## config.mk

```make
export PLATFORM = asap7
export DESIGN_NAME = mux4_rr_arbiter
export DESIGN_NICKNAME = d
export VERILOG_FILES = /design/src/rtl/mux4_rr_arbiter.sv
export SDC_FILE = /design/constraint.sdc
export NUM_CORES = 1
export LEC_CHECK = 0
export ABC_AREA = 1
export BUFFER_PORTS_ARGS = -buffer_cell BUFx2_ASAP7_75t_R
export CAP_MARGIN = 5
export CORE_ASPECT_RATIO = 0.8
export CORE_MARGIN = 1.5
export CORE_UTILIZATION = 40
export CORNER = BC
export DETAILED_ROUTE_END_ITERATION = 16
export GPL_TIMING_DRIVEN = 0
export MAX_ROUTING_LAYER = M5
export PLACE_DENSITY = 0.68
export REMOVE_ABC_BUFFERS = 1
export SYNTH_ARGS = -nofsm -noshare
export SYNTH_HDL_FRONTEND = slang
export SYNTH_SLANG_ARGS = --single-unit
```

## constraint.sdc

```tcl
# times in ps, capacitances in fF
create_clock -name clk -period 180 [get_ports clk]
set_clock_uncertainty 5 [all_clocks]
set_input_delay 36 -clock clk [delete_from_list [all_inputs] [get_ports clk]]
set_output_delay 36 -clock clk [all_outputs]
set_load 2 [all_outputs]
```

## src/rtl/mux4_rr_arbiter.sv

```systemverilog
// -----------------------------------------------------------------------------
// mux4_rr_arbiter
//   Shares one WIDTH-bit valid/ready output channel among four requesters.
//   A round-robin arbiter picks a requester from IDLE and keeps that grant for
//   the whole burst, until the requester's in_last beat is accepted. The grant
//   drives the select of an internal mux4. The chosen word is captured in a
//   registered output stage that can take one word per cycle.
//
// Ports
//   clk        in   1        clock, all state changes on posedge
//   rst        in   1        synchronous active-high reset
//   in_valid   in   4        per-requester valid (bit i = requester i)
//   in_last    in   4        per-requester end-of-burst, qualified by in_valid
//   in_data    in   4*WIDTH  requester i word on in_data[i*WIDTH +: WIDTH]
//   in_ready   out  4        per-requester accept, one-hot or zero
//   out_valid  out  1        registered output valid
//   out_last   out  1        registered end-of-burst marker
//   out_data   out  WIDTH    registered output word
//   out_ready  in   1        downstream accept
//   grant      out  2        currently granted requester (mux select)
//   busy       out  1        high while a burst is owned by a requester
// -----------------------------------------------------------------------------

// Plain 4:1 word multiplexer driven by the arbiter grant.
module mux4 #(
  parameter int WIDTH = 8
) (
  input  logic [1:0]         i_sel,
  input  logic [4*WIDTH-1:0] i_data,
  output logic [WIDTH-1:0]   o_data
);

  always_comb begin
    // NOTE: the default assignment first keeps this block free of latches.
    o_data = i_data[WIDTH-1:0];
    case (i_sel)
      2'd1:    o_data = i_data[1*WIDTH +: WIDTH];
      2'd2:    o_data = i_data[2*WIDTH +: WIDTH];
      2'd3:    o_data = i_data[3*WIDTH +: WIDTH];
      default: o_data = i_data[0*WIDTH +: WIDTH];
    endcase
  end

endmodule

module mux4_rr_arbiter #(
  parameter int WIDTH = 8
) (
  input  logic               clk,
  input  logic               rst,
  input  logic [3:0]         in_valid,
  input  logic [3:0]         in_last,
  input  logic [4*WIDTH-1:0] in_data,
  output logic [3:0]         in_ready,
  output logic               out_valid,
  output logic               out_last,
  output logic [WIDTH-1:0]   out_data,
  input  logic               out_ready,
  output logic [1:0]         grant,
  output logic               busy
);

  typedef enum logic {
    ST_IDLE = 1'b0,
    ST_BUSY = 1'b1
  } state_t;

  state_t             r_state;
  logic [1:0]         r_grant;
  logic [1:0]         r_last_grant;
  logic               r_out_valid;
  logic               r_out_last;
  logic [WIDTH-1:0]   r_out_data;

  logic [WIDTH-1:0]   w_mux_data;
  logic [1:0]         w_pick;
  logic               w_can_accept;
  logic [3:0]         w_in_ready;
  logic               w_in_beat;

  // Round-robin search: the first requesting index after last, wrapping.
  // Scanning from the farthest offset down lets the nearest one win.
  function automatic logic [1:0] rr_pick(input logic [3:0] req,
                                         input logic [1:0] last);
    logic [1:0] idx;
    rr_pick = last + 2'd1;
    for (int k = 4; k >= 1; k--) begin
      idx = last + 2'(k);
      if (req[idx]) rr_pick = idx;
    end
  endfunction

  mux4 #(.WIDTH(WIDTH)) u_mux4 (
    .i_sel  (r_grant),
    .i_data (in_data),
    .o_data (w_mux_data)
  );

  always_comb begin
    w_pick       = rr_pick(in_valid, r_last_grant);
    // The output stage takes a new word when empty or draining this cycle.
    w_can_accept = !r_out_valid || out_ready;
    w_in_ready   = 4'b0000;
    if (r_state == ST_BUSY && w_can_accept) w_in_ready[r_grant] = 1'b1;
    w_in_beat    = |(in_valid & w_in_ready);
  end

  always_ff @(posedge clk) begin
    // NOTE: sequential state uses non-blocking assignments only, so every
    // register samples values from before the clock edge.
    if (rst) begin
      r_state      <= ST_IDLE;
      r_grant      <= 2'd0;
      r_last_grant <= 2'd3;
      r_out_valid  <= 1'b0;
      r_out_last   <= 1'b0;
      r_out_data   <= '0;
    end else begin
      // Output register: reload on an input beat, even when the held word
      // leaves in the same cycle. This gives one beat per cycle.
      if (w_in_beat) begin
        r_out_data  <= w_mux_data;
        r_out_last  <= in_last[r_grant];
        r_out_valid <= 1'b1;
      end else if (r_out_valid && out_ready) begin
        r_out_valid <= 1'b0;
      end

      case (r_state)
        ST_IDLE: begin
          if (|in_valid) begin
            r_grant <= w_pick;
            r_state <= ST_BUSY;
          end
        end
        ST_BUSY: begin
          // The grant stays locked through valid gaps and ends only on an
          // accepted last beat.
          if (w_in_beat && in_last[r_grant]) begin
            r_last_grant <= r_grant;
            r_state      <= ST_IDLE;
          end
        end
        default: r_state <= ST_IDLE;
      endcase
    end
  end

  assign in_ready  = w_in_ready;
  assign out_valid = r_out_valid;
  assign out_last  = r_out_last;
  assign out_data  = r_out_data;
  assign grant     = r_grant;
  assign busy      = (r_state == ST_BUSY);

endmodule

```

# Yosys cells after proc, flatten, opt, wreduce, memory -nomap -nowiden
# Index checks and enable logic that the tools add are counted.
# W data, S select, Z words.
classes:
  addsub: 3
  n_lt_le_gt_ge: 6
  n_eq_ne: 3
  mux: 23
  bitwise: 2
  reduce_logical: 11
op_table:
  columns: ["operator", "count"]
  rows:
  - ["$pmux W8 S3", 1]
  - ["$lt A2 B3 Y1 const B", 5]
  - ["$bmux W1 S2", 5]
  - ["$mux W1", 10]
  - ["$mux W2", 4]
  - ["$reduce_or A4 Y1", 2]
  - ["$add A2 B2 Y2 const B", 2]
  - ["$and A4 B4 Y4", 1]
  - ["$eq A2 B2 Y1 const B", 2]
  - ["$logic_and A1 B1 Y1", 4]
  - ["$mux W4", 1]
  - ["$reduce_and A2 Y1", 2]
  - ["$add A2 B1 Y2 const B", 1]
  - ["$demux W1 S2", 1]
  - ["$eq A2 B1 Y1 const B", 1]
  - ["$ge A2 B1 Y1 const B", 1]
  - ["$pmux W1 S2", 1]
  - ["$reduce_bool A2 Y1", 1]
  - ["$logic_not A1 Y1", 1]
  - ["$logic_or A1 B1 Y1", 1]
  - ["$not A1 Y1", 1]
word_totals:
  reg_bits: 15
  in_bits: 43
  out_inout_bits: 17
  wordCells: 54

# Longest topological paths before layout
# Gate-level depths: netlist (run 1).
logic_depth:
  ltp_word: 10
  ltp_mapped: 10
  mapped_depth_nobuf: 9

# Modules after synthesis
# Synthesis (run 1) repeated with hierarchy kept, for this count alone.
hier_totals:
  hier_cells: 231
  hier_area_um2: 24.290
modules_own_cells:
  columns: ["module", "instances", "cells_each", "area_each_um2", "seq_area_each_um2"]
  rows:
  - ["mux4_rr_arbiter", 1, 143, 15.892, 4.374]
  - ["mux4", 1, 88, 8.398, 0.000]

# Least setup slack after synthesis (run 1)
# OpenSTA, ideal clock, no wires.
synth_path:
  path_type: "register -> register"
  startpoint: "register r_grant[0] (netlist: grant[0])"
  endpoint: "register r_last_grant[0]"
  setup_ps: 15.4
  arrival_ps: 171.8
  required_ps: 159.6
  setup_slack_ps: -12.2
  path_stages_with_launch: 10
  path_buffers: 1
  period_less_slack_ps: 192.2
  cell_sequence: "DFFHQNx1 -> BUFx6f -> AND2x4 -> NAND2x1 -> AND3x1 -> AND2x2 -> AOI21x1 -> INVx1 -> NAND2x1 -> NAND2x1"
synth_via:
  elab_chain_len: 9
  elab_cells_between_ends: 12
  classes_between: "order compare: 2; mux: 5; bitwise: 1; reduce/logical: 4"
synth_lines:
  columns: ["item", "line_no", "source"]
  rows:
  - ["start: declaration", "69", "logic [1:0] r_grant;"]
  - ["start signal: assignment", "132", "r_grant <= w_pick;"]
  - ["$lt A2 B3 Y1 (not written as such) / $ge A2 B1 Y1 (equally long branches)", "104", "if (r_state == ST_BUSY && w_can_accept) w_in_ready[r_grant] = 1'b1;"]
  - ["$logic_and A1 B1 Y1 (not written as such)", "104", null]
  - ["$mux W1 (not written as such)", "104", null]
  - ["$demux W1 S2", "104", null]
  - ["$mux W4", "104", null]
  - ["$and A4 B4 Y4", "105", "w_in_beat = |(in_valid & w_in_ready);"]
  - ["$reduce_or A4 Y1", "105", null]
  - ["$logic_and A1 B1 Y1", "139", "if (w_in_beat && in_last[r_grant]) begin"]
  - ["$reduce_and A2 Y1 (no source line)", null, null]
  - ["end signal: assignment", "140", "r_last_grant <= r_grant;"]
  - ["end: declaration", "70", "logic [1:0] r_last_grant;"]
# Several ways; a longest one is shown, not always the timed one. The select of a mux whose other input is x is not followed.
# A chain may end at the register's enable or synchronous reset.

# Worst setup path in the final report (run 1)
layout_path:
  startpoint: "register r_grant[0] (netlist: grant[0])"
  endpoint: "register r_out_last (netlist: out_last)"
layout_via:
  elab_chain_len: 7
  elab_cells_between_ends: 10
  classes_between: "order compare: 2; mux: 5; bitwise: 1; reduce/logical: 2"
layout_lines:
  columns: ["item", "line_no", "source"]
  rows:
  - ["$lt A2 B3 Y1 (not written as such) / $ge A2 B1 Y1 (equally long branches)", "104", null]
  - ["$logic_and A1 B1 Y1 (not written as such)", "104", null]
  - ["$mux W1 (not written as such)", "104", null]
  - ["$demux W1 S2", "104", null]
  - ["$mux W4", "104", null]
  - ["$and A4 B4 Y4", "105", null]
  - ["$reduce_or A4 Y1", "105", null]
  - ["end signal: assignment", "123", "r_out_last <= in_last[r_grant];"]
  - ["end: declaration", "72", "logic r_out_last;"]
# Several ways; a longest one is shown, not always the timed one. The select of a mux whose other input is x is not followed.

==> metrics, run 1 <==
Sink Count=15; Synth Flop Type=DFFHQNx1; min-delay src=rst; CTS Buffer Depth=2; max_cap viols=0; antenna-violating nets left=0; share of cells above drive strength 1=0.494; GRT busiest layer=M2; detailed placer's ending HPWL=between 300 and 400 um; status=finished, violations left; power density cells=~24000 mW/mm2; Placement Rows=23; Tmin final=~200 ps; DR pass1 iterations=3; WP buf/inv=2; global-route wire length before repair=between 800 and 900 um; synth warn=1; Slowest-stage cell, CP=DFFHQNx3; Nets=between 300 and 400; Setup Viol. Count Final=17; FF-to-FF Start=grant[0]$_SDFFE_PP0P_; via count=1824; M2 usage=0.139; Die Ht=approximately 9.4 um; drt drc=0; CTS Buf Count=3; Hold Fails Final Rpt=0; most common cell after layout, fill and taps aside=BUFx2; placed inst area=around 25 um2; CTS HTree Levels=1; Tcrit/Tclk final=1.09; Via density=about 5.8; Reg area=4.45 um2; worst path cell trace=BUFx6f, AND2x4, AND2x4, AOI22x1, NAND2x2, BUFx6f, NOR2x1, OA21x2; Initial Util=0.412; RSZ-0062 raised after global routing=yes; most frequent cells in the layout=BUFx2 (58), NAND2x1 (28), INVx1 (24); DRT Wirelength=518 um; type of the most critical hold path=in -> reg; Global Route M3 Usage=0.105; hold buffers post-CTS=0; Seq cells post-synth=15; die width=between 10 and 15 um; M4 Use GR=0.0252; cells after synthesis=~190; Mean Syn Cell Area=approximately 0.11 um2; Fillers=270; clock root buffer=BUFx2; register area share after synthesis=0.217; grt ovf=0; CTS tree=built; fmax=approximately 5100 MHz; vias in the first global route=roughly 1800; synthesized area=approximately 20 um2; Final Max Tran Viols=0; Port Buffers=a little under 60; violated checks=negative setup slack; CP Class=reg -> reg; worst setup margin=-15.8 ps; FFs w/ async S/R, synth=0; # IOs=60; Synth cell types=27; area grow syn2layout=47.1%; CP max FO=7; die area=102 um2; worst rel slew slack=0.805; GRT Util Overall=0.0795; WP data arrival=roughly 220 ps; core region area=about 50 um2; Worst Setup End Kind=flip-flop; area of the multi-input gates=roughly 15 um2; GPL Wtd Cong=0.546; CP max stage delay=about 55 ps; slew of the pin with the lowest slew margin=approximately 62 ps; drt first-iter violations=24; clock-pin slew on the worst setup and hold paths=roughly 19 ps; Critical Path RT=approximately 200 ps; Max IR drop VDD=between 8 and 9 mV; Antenna Cells=0; setup TNS=-196 ps; Critical Path Source Type=flip-flop; crit path launch=grant[0]$_SDFFE_PP0P_; Skew-Pair Late Insertion Delay=31 ps; Final Cell Area=slightly below 30 um2; largest net degree at the start of global routing=15; CP top delay family=simple AND/OR/NAND/NOR gates; routed length per instance=1.63 um; Leakage=~21 nW
[worst register-to-register path, stage by stage, from the launching register on]
cell and delay [ps]:
DFFHQNx3 55, BUFx6f 19, AND2x4 20, AND2x4 15, AOI22x1 15, NAND2x2 16, BUFx6f 22, NOR2x1 9
OA21x2 16
[state kept, by name, indices dropped and copies added, names as in the netlist]
register,flops
grant,2
r_last_grant,2
out_data,8
out_last,1
out_valid,1
busy,1
[path summary, 6_finish.rpt]
path	cells after the start	end	slack, ps
worst max-delay path	8	out_last$_SDFFE_PP0P_	-16
worst min-delay path	2	out_data[7]$_SDFFE_PP0P_	21
worst max register to register	8	out_last$_SDFFE_PP0P_	-16
worst min register to register	3	out_data[6]$_SDFFE_PP0P_	41
[report_power, final]
part | leakage [nW] | switching, W | internal (W)
Clock | 0.174 | 0.0000401 | 0.0000296
Combinational | 18.7 | 0.000247 | 0.000217
Sequential | 2.54 | 0.0000155 | 0.000162
Total | 21.4 | 0.000303 | 0.000409
[kinds of logic after synthesis]
group | Yosys count | synth area share
simple gates | 99 | 0.456
buf+inv | 36 | 0.107
flops | 15 | 0.217
xor+xnor | 1 | 0.00795
compound gates | 35 | 0.213
[layer usage]
layer  wire length (um)  up-vias
M2                  213      916
M6                    0        0
M3                  215      104
M5                   46        0
M1                    -      770
M7                    0        -
M4                   43       34
[stage by stage]
step	cells	util	power (W)	setup slack (ps)	hold WS, ps
3_3_place_gp	284	0.511	0.000536	-97.3	39.5
2_1_floorplan	179	-	0.000463	-76.8	25.7
6_report	317	0.606	0.000712	-15.8	20.7
4_1_cts	313	0.591	0.000691	-13.7	20.9
5_1_grt	317	0.606	0.000735	-20.4	20.3
3_5_place_dp	284	0.511	0.000537	-97.3	39.8
[final cells by class]
cell class | count | area share
repair buffers | 88 | 0.257
well taps | 46 | 0.0452
clock buffers | 4 | 0.00983
multi-input cells | 135 | 0.489
inverters | 29 | 0.0496
flip-flops and latches | 15 | 0.150
[repair_timing]
action | 4_1_cts | 5_1_grt
endpoints found under the setup margin | 21 | 20
cloned | 1 | 0
pin swaps | 9 | 8
resized for setup | 33 | 11
setup buffers | 24 | 4
[synth_stat cells, types with 2 or more instances]
master	instances	area [um2]
NOR2x2	3	0.437
AND2x2	11	0.962
OR4x1	6	0.612
DFFHQNx1	15	4.37
AND3x1	19	1.66
AOI211x1	4	0.700
AOI22x1	2	0.292
AND2x4	2	0.292
AOI21x1	16	1.87
NOR2x1	18	1.57
INVx1	26	1.14
BUFx2	3	0.219
OAI21x1	7	0.816
AO21x1	2	0.175
NAND2x1	36	3.15
OA21x2	2	0.204
AO32x1	2	0.233
BUFx6f	3	0.437
(Power assumes the default switching activity.)
==> run 2, diff against run 1 <==
--- a/config.mk
+++ b/config.mk
@@ -5,17 +5,16 @@
 export SDC_FILE = /design/constraint.sdc
 export NUM_CORES = 1
 export LEC_CHECK = 0
-export ABC_AREA = 1
 export BUFFER_PORTS_ARGS = -buffer_cell BUFx2_ASAP7_75t_R
 export CAP_MARGIN = 5
-export CORE_ASPECT_RATIO = 0.8
+export CORE_ASPECT_RATIO = 1.2
 export CORE_MARGIN = 1.5
 export CORE_UTILIZATION = 40
 export CORNER = BC
 export DETAILED_ROUTE_END_ITERATION = 16
 export GPL_TIMING_DRIVEN = 0
 export MAX_ROUTING_LAYER = M5
-export PLACE_DENSITY = 0.68
+export PLACE_DENSITY = 0.7
 export REMOVE_ABC_BUFFERS = 1
 export SYNTH_ARGS = -nofsm -noshare
 export SYNTH_HDL_FRONTEND = slang
==> run 2 against run 1 <==
  * The flow still finishes with violations (negative setup slack)
  * Via count fell by 7.9%
  * Register-to-register slack improved by 3 ps
  * Sequential cell count did not move
  * Area after synthesis fell by 12%
  * Maximum frequency fell by 0.63%
  * Final cell count fell by 8.8%
  * Critical path depth fell by 4
  * Critical path type is now reg -> out
  * Critical endpoint is now in_ready[0]
  * Highest routed layer unchanged
==> metrics, run 2 <==
status=finished, violations left (unchanged); violated checks=negative setup slack (unchanged); grt ovf=0 (unchanged); CTS tree=built (unchanged); Antenna Cells=0 (unchanged); Comb power frac=0.476 (was 0.653); Fin Hold WS=17.6 ps (was 20.7 ps); Worst R2R Setup Slack=-13 ps (was -16 ps); max_cap viols=0 (unchanged); largest net degree at the start of global routing=21 (was 15); depth of the most critical reg-to-reg path=6 (was 8); # IOs=60 (unchanged); GRT Util Overall=0.0805 (was 0.0795); die area=93.2 um2 (was 102 um2); Synth Flop Type=DFFHQNx1 (unchanged); pre-CTS setup slack=-152 ps (was -97.3 ps); most frequent cells in the layout=BUFx2 (59), INVx1 (37), NAND2x1 (30) (was BUFx2 (58), NAND2x1 (28), INVx1 (24)); GPL Wtd Cong=0.516 (was 0.546); post-synth top area cell=DFFHQNx1 (unchanged); sw frac=0.347 (was 0.425); global-route wire length before repair=739 um (was 804 um); type of the most critical hold path=in -> reg (unchanged); DRT Wirelength=462 um (was 518 um); core region area=42.5 um2 (was 49.0 um2); Pint=0.000281 W (was 0.000409 W); sw power=0.000149 W (was 0.000303 W); Max IR drop VDD=3.20 mV (was 8.25 mV); Synth top area share=0.248 (was 0.217); Sink Count=15 (unchanged); register area share after synthesis=0.248 (was 0.217); via count=1679 (was 1824); Worst Setup End Kind=primary output (was flip-flop); synth warn=1 (unchanged); CTS Buf Count=3 (unchanged); clock-pin slew on the worst setup and hold paths=20 ps (was 19 ps); max FFs per register=8 (unchanged); CTS HTree Levels=1 (unchanged); Seq cells post-synth=15 (unchanged); Initial Util=0.416 (was 0.412); drt drc=0 (unchanged); synthesized area=17.7 um2 (was 20.2 um2); register share of total power=0.362 (was 0.249); vias in the first global route=1663 (was 1774); FFs w/ async S/R, synth=0 (unchanged); CP max FO=3 (was 7); Nets=281 (was 315); WP data arrival=156 ps (was 217 ps); Critical Path RT=139 ps (was 201 ps); synth cell count leaders=INVx1 (38), NAND2x1 (30), OA211x2 (21) (was NAND2x1 (36), INVx1 (26), AND3x1 (19)); Hold EP=out_valid$_SDFFE_PP0P_ (was out_data[7]$_SDFFE_PP0P_); Leakage=15.7 nW (was 21.4 nW); FF-to-FF Start=grant[0]$_SDFFE_PP0P_ (unchanged); power density cells=17400 mW/mm2 (was 24000 mW/mm2); Port Buffers=59 (unchanged); Critical Path Source Type=flip-flop (unchanged); die width=9.06 um (was 10.9 um); Hold Fails Final Rpt=0 (unchanged); setup TNS=-134 ps (was -196 ps); Fillers=267 (was 270); slew of the pin with the lowest slew margin=52.4 ps (was 62.4 ps); clock root buffer=BUFx2 (unchanged); RSZ-0062 raised after global routing=yes (unchanged); worst setup margin=-17.0 ps (was -15.8 ps); routed length per instance=1.60 um (was 1.63 um); largest cells by area after synthesis=DFFHQNx1 (25%), NAND2x1 (15%), OA211x2 (14%), INVx1 (9.4%), AOI21x1 (5.3%) (was DFFHQNx1 (22%), NAND2x1 (16%), AOI21x1 (9.3%), AND3x1 (8.2%), NOR2x1 (7.8%)); worst rel slew slack=0.836 (was 0.805); drt first-iter violations=29 (was 24); detailed placer's ending HPWL=314 um (was 374 um); clock share of power=0.162 (was 0.098); DR pass1 iterations=2 (was 3); reg-to-reg endpoint=out_data[1]$_SDFFE_PP0P_ (was out_last$_SDFFE_PP0P_); hold buffers post-CTS=0 (unchanged); cells after synthesis=167 (was 186); Final Max Tran Viols=0 (unchanged); Skew-Pair Late Insertion Delay=32 ps (was 31 ps); Setup Viol. Count Final=16 (was 17); CTS Buffer Depth=2 (unchanged); share of cells above drive strength 1=0.489 (was 0.494); most frequent cell after synthesis=INVx1 (was NAND2x1); CP Class=reg -> out (was reg -> reg); Mean Syn Cell Area=0.106 um2 (was 0.108 um2); Via density=5.81 (was 5.75); Tmin final=197 ps (was 196 ps); area grow syn2layout=39.9% (was 47.1%); fmax=5080 MHz (was 5110 MHz); min-delay src=out_ready (was rst); antenna-violating nets left=0 (unchanged); worst hold path depth=3 (was 2); Die Ht=10.3 um (was 9.35 um); most common cell after layout, fill and taps aside=BUFx2 (unchanged); Tcrit/Tclk final=1.09 (about the same); Synth cell types=25 (was 27); Placement Rows=26 (was 23)
[run 2: area by class of cell]
type,instances,area (um2),share of cell area
Timing Repair Buffer,73,5.85,0.237
Multi-Input combinational cell,105,10.8,0.437
Inverter,40,1.84,0.0744
Tap cell,52,1.52,0.0614
Sequential cell,15,4.42,0.179
Clock buffer,4,0.292,0.0118
[run 2: power by group through the flow]
stage                     sequential, W   clock, W  combinational (W)
after floorplan                0.000169          0           0.000115
after global placement         0.000172          0           0.000164
after detailed placement       0.000173          0           0.000165
after CTS                      0.000156  0.0000707           0.000206
after global routing           0.000156  0.0000746           0.000214
final                          0.000156  0.0000699           0.000205
[run 2: worst max-delay path by stage]
stage	from	to	slack [ps]	cells after the start
after floorplan	grant[0]$_SDFFE_PP0P_	r_last_grant[0]$_SDFFE_PP1P_	-123	5
after global placement	grant[0]$_SDFFE_PP0P_	r_last_grant[0]$_SDFFE_PP1P_	-151	5
after detailed placement	grant[0]$_SDFFE_PP0P_	r_last_grant[0]$_SDFFE_PP1P_	-152	5
after CTS	grant[1]$_SDFFE_PP0P_	in_ready[0]	-18	4
after global routing	grant[1]$_SDFFE_PP0P_	in_ready[0]	-21	4
final	grant[1]$_SDFFE_PP0P_	in_ready[0]	-17	4
[run 2: through the flow]
step,std cells,total power (W),instance area [um2],utilization
after floorplan,158,0.000284,16.7,-
after global placement,269,0.000337,22.5,0.530
after detailed placement,269,0.000338,22.5,0.530
after CTS,289,0.000432,24.7,0.582
after global routing,289,0.000445,24.7,0.582
final,289,0.000430,24.7,0.582
[run 2: critical path, cell delays in order, from the launching register on]
cell and delay, ps:
DFFHQNx2 51, BUFx6f 17, OA211x2 27, AND2x2 15, BUFx3 13
[run 2: kinds of logic after synthesis]
logic type	synth area share
AND/OR/NAND/NOR	0.293
buffers and inverters	0.158
AO/OA/AOI/OAI	0.301
flip-flops	0.248
[run 2: repair_timing]
action / CTS / global route
pin swaps: 4 / 0
setup buffers: 13 / 0
resized for setup: 13 / 0
endpoints found under the setup margin: 20 / 16
cloned: 3 / 0
[run 2: routing by layer]
| metal | track usage | vias up | wire length [um] |
|---|---|---|---|
| M7 | - | - | 0 |
| M6 | - | 0 | 0 |
| M5 | 0.0426 | 0 | 41 |
| M4 | 0.0154 | 43 | 41 |
| M3 | 0.120 | 106 | 224 |
| M2 | 0.124 | 835 | 154 |
| M1 | - | 695 | - |
==> run 3, diff against run 2 <==
--- a/config.mk
+++ b/config.mk
@@ -14,7 +14,7 @@
 export DETAILED_ROUTE_END_ITERATION = 16
 export GPL_TIMING_DRIVEN = 0
 export MAX_ROUTING_LAYER = M5
-export PLACE_DENSITY = 0.7
+export PLACE_DENSITY = 0.67
 export REMOVE_ABC_BUFFERS = 1
 export SYNTH_ARGS = -nofsm -noshare
 export SYNTH_HDL_FRONTEND = slang
==> constraint.sdc (replaced) <==
# times in ps, capacitances in fF
create_clock -name clk -period 230 [get_ports clk]
set_clock_uncertainty 5 [all_clocks]
set_input_delay 46 -clock clk [delete_from_list [all_inputs] [get_ports clk]]
set_output_delay 46 -clock clk [all_outputs]
set_load 2 [all_outputs]
==> run 3 against run 2 <==
  * Highest routed layer unchanged
  * The flow now finishes without violations
  * Routed wire length decreased by 4.8%
  * Critical endpoint is now in_ready[2]
  * First-iteration DRC count decreased by 55%
  * Utilization decreased by 2.5 points
  * Largest cell class unchanged
==> metrics, run 3 (synthesized netlist as in run 2, its figures left out) <==
status=completed (was finished, violations left); max FFs per register=8 (unchanged); Antenna Cells=0 (unchanged); DR pass1 iterations=3 (was 2); WP buf/inv=2 (unchanged); CP Class=reg -> out (unchanged); CP top delay family=flip-flops (unchanged); Leakage=14.5 nW (was 15.7 nW); die width=9.06 um (unchanged); GPL Wtd Cong=0.513 (was 0.516); antenna-violating nets left=0 (unchanged); Sink Count=15 (unchanged); pre-CTS setup slack=-98.6 ps (was -152 ps); CTS HTree Levels=1 (unchanged); CTS Buf Count=3 (unchanged); placed cell count=269 (unchanged); via count=1593 (was 1679); Worst Setup End Kind=primary output (unchanged); routed length per instance=1.57 um (was 1.60 um); vias in the first global route=1567 (was 1663); largest net degree at the start of global routing=23 (was 21); drt first-iter violations=13 (was 29); RSZ-0062 raised after global routing=no (was yes); Tot Pwr=0.000322 W (was 0.000430 W); clock root buffer=BUFx2 (unchanged); share of cells above drive strength 1=0.474 (was 0.489); slew of the pin with the lowest slew margin=64.2 ps (was 52.4 ps); worst setup margin=12.0 ps (was -17.0 ps); Hold Fails Final Rpt=0 (unchanged); worst rel slew slack=0.799 (was 0.836); area grow syn2layout=33.8% (was 39.9%); fmax=between 4000 and 5000 MHz; core region area=42.5 um2 (unchanged); type of the most critical hold path=in -> reg (unchanged); power density cells=13600 mW/mm2 (was 17400 mW/mm2); max_cap viols=0 (unchanged); Critical Path Source Type=flip-flop (unchanged); Slowest-stage cell, CP=DFFHQNx2 (unchanged); Via density=5.69 (was 5.81); Die Ht=10.3 um (unchanged); Critical Path RT=179 ps (was 139 ps); Initial Util=0.416 (unchanged); Tmin final=roughly 220 ps; detailed placer's ending HPWL=316 um (was 314 um); most common cell after layout, fill and taps aside=BUFx2 (unchanged); Setup Viol. Count Final=0 (was 16); Nets=272 (was 281); GRT Util Overall=0.0772 (was 0.0805); CP max FO=13 (was 3); WP data arrival=167 ps (was 156 ps); Final Max Tran Viols=0 (unchanged); drt drc=0 (unchanged); global-route wire length before repair=702 um (was 739 um); CTS Buffer Depth=2 (unchanged); die area=93.2 um2 (unchanged); # IOs=60 (unchanged); worst path cell trace=INVx2, OA211x2, AND2x2, BUFx2 (was BUFx6f, OA211x2, AND2x2, BUFx3); Skew-Pair Late Insertion Delay=31 ps (was 32 ps); Max IR drop VDD=2.62 mV (was 3.20 mV); DRT Wirelength=440 um (was 462 um); CP max stage delay=46 ps (was 51 ps); CTS tree=built (unchanged); grt ovf=0 (unchanged); Placement Rows=26 (unchanged); Port Buffers=59 (unchanged); most frequent cells in the layout=BUFx2 (63), INVx1 (37), NAND2x1 (30) (was BUFx2 (59), INVx1 (37), NAND2x1 (30)); Fillers=270 (was 267); fin cells=280 (was 289); clock-pin slew on the worst setup and hold paths=18 ps (was 20 ps); Tcrit/Tclk final=0.948
-- run 3: changes by cell type in the layout (fill, tap and decap cells not counted), sizes merged --
| cell | before | now |
|---|---|---|
| BUF | 77 | 69 |
| AOI22 | 3 | 2 |
-- run 3: worst paths after layout --
check                                               from                        to  slack, ps  cells after the start
worst max-delay path               grant[1]$_SDFFE_PP0P_               in_ready[2]         12                      4
worst min-delay path                           out_ready    out_valid$_SDFFE_PP0P_         28                      3
worst max register to register     grant[0]$_SDFFE_PP0P_  out_data[2]$_SDFFE_PP0P_         19                      6
worst min register to register  out_data[3]$_SDFFE_PP0P_  out_data[3]$_SDFFE_PP0P_         43                      3
-- run 3: final cells by class --
cell class,count,area (um2),area share
timing repair buffer,65,4.94,0.209
inverter,40,1.81,0.0765
tap,52,1.52,0.0642
multi-input combinational,104,10.6,0.451
sequential,15,4.42,0.187
clock buffer,4,0.292,0.0123
-- run 3: worst register-to-register path: cells and delay by family, from the launching register on --
family	cells	stage delay, ps
DFF	1	73
buffers and inverters	1	24
and+or+nand+nor	2	35
AOI/OAI and AO/OA	3	64
-- run 3: layer usage --
metal	share of wire	vias up	routed length, um	global-route usage
M7	0	-	0	-
M6	0	0	0	-
M5	0.12	0	54	0.0509
M4	0.059	45	26	0.0177
M3	0.48	88	211	0.117
M2	0.34	785	148	0.105
M1	-	675	-	-
-- run 3: power by group --
part | switching, W | total (W) | internal (W)
combinational | 0.0000694 | 0.000143 | 0.0000736
clock | 0.0000303 | 0.0000535 | 0.0000232
sequential | 0.0000115 | 0.000125 | 0.000114
-- run 3: timing repair --
| action | in CTS | in global routing |
|---|---|---|
| endpoints found under the hold margin | 0 | 0 |
| setup endpoints to repair | 18 | 2 |
| setup buffers | 3 | 3 |
| hold buffers | 0 | 0 |
| pin swaps | 1 | 1 |
| resized for setup | 4 | 0 |
| gates cloned | 1 | 0 |
-- run 3: per-stage QoR --
| step | hold WS (ps) | utilization | cell area (um2) | TNS [ps] |
|---|---|---|---|---|
| finish | 28.2 | 0.556 | 23.6 | 0 |
| global route | 28.5 | 0.556 | 23.6 | 0 |
| CTS | 27.7 | 0.549 | 23.3 | 0 |
| detailed placement | 43.0 | 0.530 | 22.5 | -1163 |
| global placement | 42.7 | 0.530 | 22.5 | -1171 |
| floorplan | 35.7 | - | 16.7 | -750 |
